**config.mk**
```make
export PLATFORM = asap7
export DESIGN_NAME = mmio_interconnect
export DESIGN_NICKNAME = d
export VERILOG_FILES = /design/src/rtl/mmio_pkg.sv /design/src/rtl/mmio_addr_decode.sv /design/src/rtl/mmio_interconnect.sv
export SDC_FILE = /design/constraint.sdc
export NUM_CORES = 1
export LEC_CHECK = 0
export ABC_AREA = 1
export BUFFER_PORTS_ARGS = -buffer_cell BUFx2_ASAP7_75t_R
export CAP_MARGIN = 20
export CORE_MARGIN = 2.5
export CORE_UTILIZATION = 45
export CORNER = TC
export CTS_BUF_LIST = BUFx4_ASAP7_75t_R BUFx8_ASAP7_75t_R BUFx16f_ASAP7_75t_R
export DETAILED_ROUTE_END_ITERATION = 12
export GPL_ROUTABILITY_DRIVEN = 0
export PLACE_DENSITY = 0.76
export SLEW_MARGIN = 10
export SYNTH_ARGS = -nofsm -noshare
export SYNTH_HDL_FRONTEND = slang
export SYNTH_SLANG_ARGS = --single-unit
```
**constraint.sdc**
```tcl
# times in ps, capacitances in fF
create_clock -name clk -period 445 [get_ports clk]
set_input_delay 111.25 -clock clk [delete_from_list [all_inputs] [get_ports clk]]
set_output_delay 111.25 -clock clk [all_outputs]
set_load 1 [all_outputs]
```
**src/rtl/mmio_pkg.sv**
```systemverilog
// Shared types and constants for the MMIO interconnect.
// FSM state encoding, default region map and error counter width.
package mmio_pkg;

  typedef enum logic [1:0] {
    StIdle,
    StWait,
    StResp
  } state_e;

  // Default region indices (top address bits)
  localparam int unsigned SEL_MEM     = 0;
  localparam int unsigned SEL_LCD     = 1;
  localparam int unsigned SEL_VRAM    = 2;
  localparam int unsigned SEL_PALETTE = 3;

  localparam int unsigned ERR_COUNT_W = 8;

endpackage

```
**src/rtl/mmio_addr_decode.sv**
```systemverilog
// Combinational region decoder: top SEL_BITS of the address give the slave index;
// hit is low when the index has no slave behind it.
module mmio_addr_decode #(
  parameter int unsigned NUM_SLAVES = 4,
  parameter int unsigned SEL_BITS   = 2,
  parameter int unsigned ADDR_W     = 32
) (
  input  logic [ADDR_W-1:0]   addr_i,
  output logic [SEL_BITS-1:0] idx_o,
  output logic                hit_o
);

  logic unused_addr_low;

  assign idx_o = addr_i[ADDR_W-1 -: SEL_BITS];
  assign hit_o = 32'(idx_o) < NUM_SLAVES;

  // Offset bits are not part of region selection
  assign unused_addr_low = ^addr_i[ADDR_W-SEL_BITS-1:0];

endmodule

```
**src/rtl/mmio_interconnect.sv**
```systemverilog
// CPU-to-peripheral MMIO interconnect: region decode, one outstanding request,
// valid/ready toward the slave. Optional slave timeout via MMIO_TIMEOUT_EN.
module mmio_interconnect
  import mmio_pkg::*;
#(
  parameter int unsigned NUM_SLAVES = 4,
  parameter int unsigned SEL_BITS   = 2,
  parameter int unsigned ADDR_W     = 32,
  parameter int unsigned DATA_W     = 32,
  parameter int unsigned TIMEOUT    = 64
) (
  input  logic                         clk,
  input  logic                         rst,
  input  logic                         req_valid,
  output logic                         req_ready,
  input  logic [ADDR_W-1:0]            req_addr,
  input  logic [DATA_W-1:0]            req_wdata,
  input  logic [DATA_W/8-1:0]          req_wstrb,
  output logic                         resp_valid,
  output logic [DATA_W-1:0]            resp_rdata,
  output logic                         resp_err,
  output logic [NUM_SLAVES-1:0]        s_valid,
  output logic [ADDR_W-1:0]            s_addr,
  output logic [DATA_W-1:0]            s_wdata,
  output logic [DATA_W/8-1:0]          s_wstrb,
  input  logic [NUM_SLAVES-1:0]        s_ready,
  input  logic [NUM_SLAVES*DATA_W-1:0] s_rdata,
  output logic [ERR_COUNT_W-1:0]       err_count
);

  localparam int unsigned StrbW = DATA_W / 8;

  state_e                 state_q, state_d;
  logic [ADDR_W-1:0]      addr_q, addr_d;
  logic [DATA_W-1:0]      wdata_q, wdata_d;
  logic [StrbW-1:0]       wstrb_q, wstrb_d;
  logic [SEL_BITS-1:0]    idx_q, idx_d;
  logic [DATA_W-1:0]      rdata_q, rdata_d;
  logic                   err_q, err_d;
  logic [ERR_COUNT_W-1:0] err_cnt_q, err_cnt_d;

  logic [SEL_BITS-1:0]    dec_idx;
  logic                   dec_hit;
  logic                   sel_ready;
  logic [DATA_W-1:0]      sel_rdata;
  logic                   timeout;

  mmio_addr_decode #(
    .NUM_SLAVES (NUM_SLAVES),
    .SEL_BITS   (SEL_BITS),
    .ADDR_W     (ADDR_W)
  ) u_decode (
    .addr_i (req_addr),
    .idx_o  (dec_idx),
    .hit_o  (dec_hit)
  );

  // Route the latched slave's ready/rdata; other slaves' signals are ignored
  always_comb begin
    s_valid   = '0;
    sel_ready = 1'b0;
    sel_rdata = '0;
    for (int unsigned i = 0; i < NUM_SLAVES; i++) begin
      if (idx_q == SEL_BITS'(i)) begin
        s_valid[i] = (state_q == StWait);
        sel_ready  = s_ready[i];
        sel_rdata  = s_rdata[i*DATA_W +: DATA_W];
      end
    end
  end

`ifdef MMIO_TIMEOUT_EN
  localparam int unsigned CntW = $clog2(TIMEOUT + 1);

  logic [CntW-1:0] wait_cnt_q, wait_cnt_d;

  always_comb begin
    wait_cnt_d = wait_cnt_q;
    if (state_q == StIdle) begin
      wait_cnt_d = '0;
    end else if (state_q == StWait) begin
      wait_cnt_d = wait_cnt_q + 1'b1;
    end
  end

  // Counter holds the number of WAIT cycles already elapsed before this one
  assign timeout = (state_q == StWait) && (wait_cnt_q == CntW'(TIMEOUT - 1));

  always_ff @(posedge clk or posedge rst) begin
    if (rst) begin
      wait_cnt_q <= '0;
    end else begin
      wait_cnt_q <= wait_cnt_d;
    end
  end
`else
  logic unused_timeout;

  assign timeout        = 1'b0;
  assign unused_timeout = (TIMEOUT == 0);
`endif

  always_comb begin
    state_d   = state_q;
    addr_d    = addr_q;
    wdata_d   = wdata_q;
    wstrb_d   = wstrb_q;
    idx_d     = idx_q;
    rdata_d   = rdata_q;
    err_d     = err_q;
    err_cnt_d = err_cnt_q;
    unique case (state_q)
      StIdle: begin
        if (req_valid) begin
          addr_d  = req_addr;
          wdata_d = req_wdata;
          wstrb_d = req_wstrb;
          idx_d   = dec_idx;
          if (dec_hit) begin
            state_d = StWait;
          end else begin
            state_d = StResp;
            rdata_d = '0;
            err_d   = 1'b1;
          end
        end
      end
      StWait: begin
        // A ready in the timeout cycle still completes normally
        if (sel_ready) begin
          state_d = StResp;
          rdata_d = (wstrb_q != '0) ? '0 : sel_rdata;
          err_d   = 1'b0;
        end else if (timeout) begin
          state_d = StResp;
          rdata_d = '0;
          err_d   = 1'b1;
        end
      end
      StResp: begin
        state_d = StIdle;
        rdata_d = '0;
        err_d   = 1'b0;
        if (err_q && (err_cnt_q != '1)) begin
          err_cnt_d = err_cnt_q + 1'b1;
        end
      end
      default: begin
        state_d = StIdle;
      end
    endcase
  end

  always_ff @(posedge clk or posedge rst) begin
    if (rst) begin
      state_q   <= StIdle;
      addr_q    <= '0;
      wdata_q   <= '0;
      wstrb_q   <= '0;
      idx_q     <= '0;
      rdata_q   <= '0;
      err_q     <= 1'b0;
      err_cnt_q <= '0;
    end else begin
      state_q   <= state_d;
      addr_q    <= addr_d;
      wdata_q   <= wdata_d;
      wstrb_q   <= wstrb_d;
      idx_q     <= idx_d;
      rdata_q   <= rdata_d;
      err_q     <= err_d;
      err_cnt_q <= err_cnt_d;
    end
  end

  assign req_ready  = (state_q == StIdle);
  assign resp_valid = (state_q == StResp);
  assign resp_rdata = rdata_q;
  assign resp_err   = err_q;
  assign s_addr     = addr_q;
  assign s_wdata    = wdata_q;
  assign s_wstrb    = wstrb_q;
  assign err_count  = err_cnt_q;

endmodule

```
==> impl_metrics.json <==
{
  "num_rows": 52,
  "routed_wl_microns": 2840,
  "r2r_end": "resp_rdata[26]",
  "final.fill_count": 1187,
  "path_cells": "INVx2 > BUFx3 > BUFx2",
  "crit_type": "reg2out",
  "cts_max_level": 3,
  "insertion_delay_ps": 67,
  "hold_start": "req_wdata[26]",
  "power.share.clock": 0.099,
  "core_area_sq_um": 200,
  "cp-end-kind": "primary output",
  "cp_max_fo": 17,
  "syn_area_per_cell_sq_um": 0.127,
  "slew_viol_final": 0,
  "grt_pass1_vias": 7130,
  "skew_ps": 4.80,
  "overflow": 0,
  "nets": 1323,
  "first_pass_iters": 3,
  "power.net_switching_uw": 730,
  "post-cts-setup-buffer-count": 0,
  "finalHoldViolCount": 0,
  "finalSetupTns_ps": 0,
  "io_pins": 318,
  "worstPathRequired_ps": 334,
  "drtIter0Drc": 129,
  "ant_nets": 0,
  "outcome": "finished clean",
  "drive_gt1_frac": 0.312,
  "place_area_sq_um": 120,
  "final_util": 0.612,
  "place.port_buffers": 308,
  "post-place-ws_ps": 99.2,
  "synth_warnings": 1,
  "ctsResizeCount": 0,
  "wl_m2_microns": 818,
  "fp.dieArea_sq_um": 373,
  "p_int_uw": 812,
  "antenna_cells": 0,
  "die_w_microns": 19.3,
  "worstReg2RegStart": "idx_q[1]",
  "period_share": 0.916,
  "ff2ff_path_depth": 8,
  "cpPeakStageDelay_ps": 111,
  "die_height_microns": 19.3,
  "rrSetupSlack_ps": 92,
  "tightest_slew_ps": 166,
  "cts-root-buf": "BUFx4",
  "grt_usage": 0.0895,
  "areaGrowthSynthToFinish_pct": 32.8,
  "start_util": 0.461,
  "numCtsBuffers": 9,
  "via_count": 7492,
  "combPwrFrac": 0.590,
  "grt_pass1_wl_microns": 4080,
  "postCtsHoldBufs": 0,
  "final_area_sq_um": 123,
  "grt_setup_unrepaired": "no",
  "clock-sinks": 102,
  "ys_top_cells_by_area": "DFFASRHQNx1, OAI21x1, NAND2x1, NOR2x1, AO21x1",
  "via_per_inst": 6.10,
  "yosys_register_bits": 102,
  "swShare": 0.473,
  "leakagePower_uw": 0.0819,
  "dp_hpwl_microns": 2350,
  "whs_endpoint": "s_wdata[26]",
  "start_kind": "flop",
  "cap_violations": 0,
  "synth_seq_area_share": 0.419,
  "crit_slowest_cell": "DFFASRHQNx1",
  "yosysTopAreaCell": "DFFASRHQNx1",
  "whs_path_depth": 2,
  "relSlewSlack": 0.483,
  "seqPwrFrac": 0.311,
  "synthCells": 728,
  "drt-wirelength-per-cell_microns": 2.31,
  "syn_area_sq_um": 92.3,
  "fin_ws_ps": 37.2,
  "hold_path_class": "in2reg",
  "max_freq_ghz": 2.45,
  "layout_min_cycle_time_ps": 408,
  "drc": 0,
  "p_per_area_nw_per_um2": 12600,
  "synth.distinct_cells": 19,
  "vdd_ir_drop_max_mv": 4.39,
  "setup_viol": 0,
  "cts_tree": "built",
  "dr_wl_m3_microns": 1090,
  "wl_m4_microns": 395,
  "synth_top_area_share": 0.419,
  "grt_max_degree": 57,
  "arrival_ps": 297,
  "clockBufferDepth": 2,
  "clkTransAtPathRegs_ps": 38
}
[critical path, delay by kind of cell, from the launching register on]
kind | cells | cell delay (ps)
flip-flops | 1 | 111
buffers and inverters | 3 | 113
[stage by stage]
stage                     hold WS (ps)  std cells  power, uW
after floorplan                   67.3        837       1180
after global placement            64.9       1213       1400
after detailed placement          65.5       1213       1410
after CTS                         54.4       1229       1560
after global routing              50.1       1229       1620
final                             52.6       1229       1540
[cell families after synthesis]
| group | synth area share |
|---|---|
| AO/OA/AOI/OAI | 0.247 |
| buffers and inverters | 0.117 |
| flip-flops | 0.419 |
| other | 0.000948 |
| AND/OR/NAND/NOR | 0.216 |
[worst max-delay path by stage]
| stage | start | endpoint | slack, ps | cells past startpoint |
|---|---|---|---|---|
| floorplan | rst | idx_q[1] | 63 | 1 |
| global placement | idx_q[1] | resp_rdata[19] | 102 | 8 |
| detailed placement | idx_q[1] | resp_rdata[18] | 99 | 8 |
| CTS | idx_q[1] | s_addr[31] | 33 | 3 |
| global route | idx_q[1] | s_addr[31] | 20 | 3 |
| finish | s_addr[30] | s_addr[30] | 37 | 3 |
[cells in the mapped netlist]
master       number
DFFASRHQNx1     102
BUFx3            12
NAND3x1          24
NOR2x2            3
OAI21x1          96
NOR2x1           76
INVx1           149
AO21x1           75
TIEHIx1           1
BUFx6f            1
OR3x1             4
TIELOx1           1
AND3x1            8
AND2x2            2
AOI21x1          37
INVx2             2
AOI22x1           5
NAND2x1          89
BUFx2            41
[placed cells by master (no fill, tap or decap), drive strengths merged, types with 3 or more instances in the layout]
cell       netlist  routed
BUF             54     336
INV            151     154
DFFASRHQN      102     102
TIEHI            1     102
OAI21           96      96
NAND2           89      89
NOR2            79      79
AO21            75      75
AOI21           37      37
NAND3           24      24
TIELO            1       9
AND3             8       8
AOI22            5       5
OR3              4       4
CKINVDC          0       3
[state kept, by name, indices dropped and copies added (netlist names)]
register	flops
idx_q	1
s_wstrb	4
s_wdata	32
state_q	2
s_addr	31
resp_rdata	32
[cell type report]
class | count | area [sq um] | area share
timing repair buffer | 326 | 24.3 | 0.198
sequential | 102 | 38.7 | 0.315
clock inverter | 6 | 1.27 | 0.0103
clock buffer | 10 | 1.02 | 0.00833
tie | 111 | 4.86 | 0.0396
inverter | 151 | 6.68 | 0.0545
multi-input combinational | 419 | 42.7 | 0.349
tap | 104 | 3.03 | 0.0247
[power groups by stage]
stage / Clock [uW] / Combinational (uW) / Sequential [uW]
CTS: 155 / 922 / 480
detailed placement: 0 / 920 / 488
global route: 164 / 964 / 487
floorplan: 0 / 706 / 473
global placement: 0 / 914 / 486
finish: 153 / 910 / 479
[per-layer routing]
layer  vias to the layer above  track usage  part of all wire
M1                        2907            -                 -
M2                        3802        0.158              0.29
M3                         532        0.146              0.38
M4                         251       0.0519              0.14
M5                           0       0.0964              0.19
M6                           0            0                 0
M7                           -            0                 0
Power figures use the tool's default switching activity.
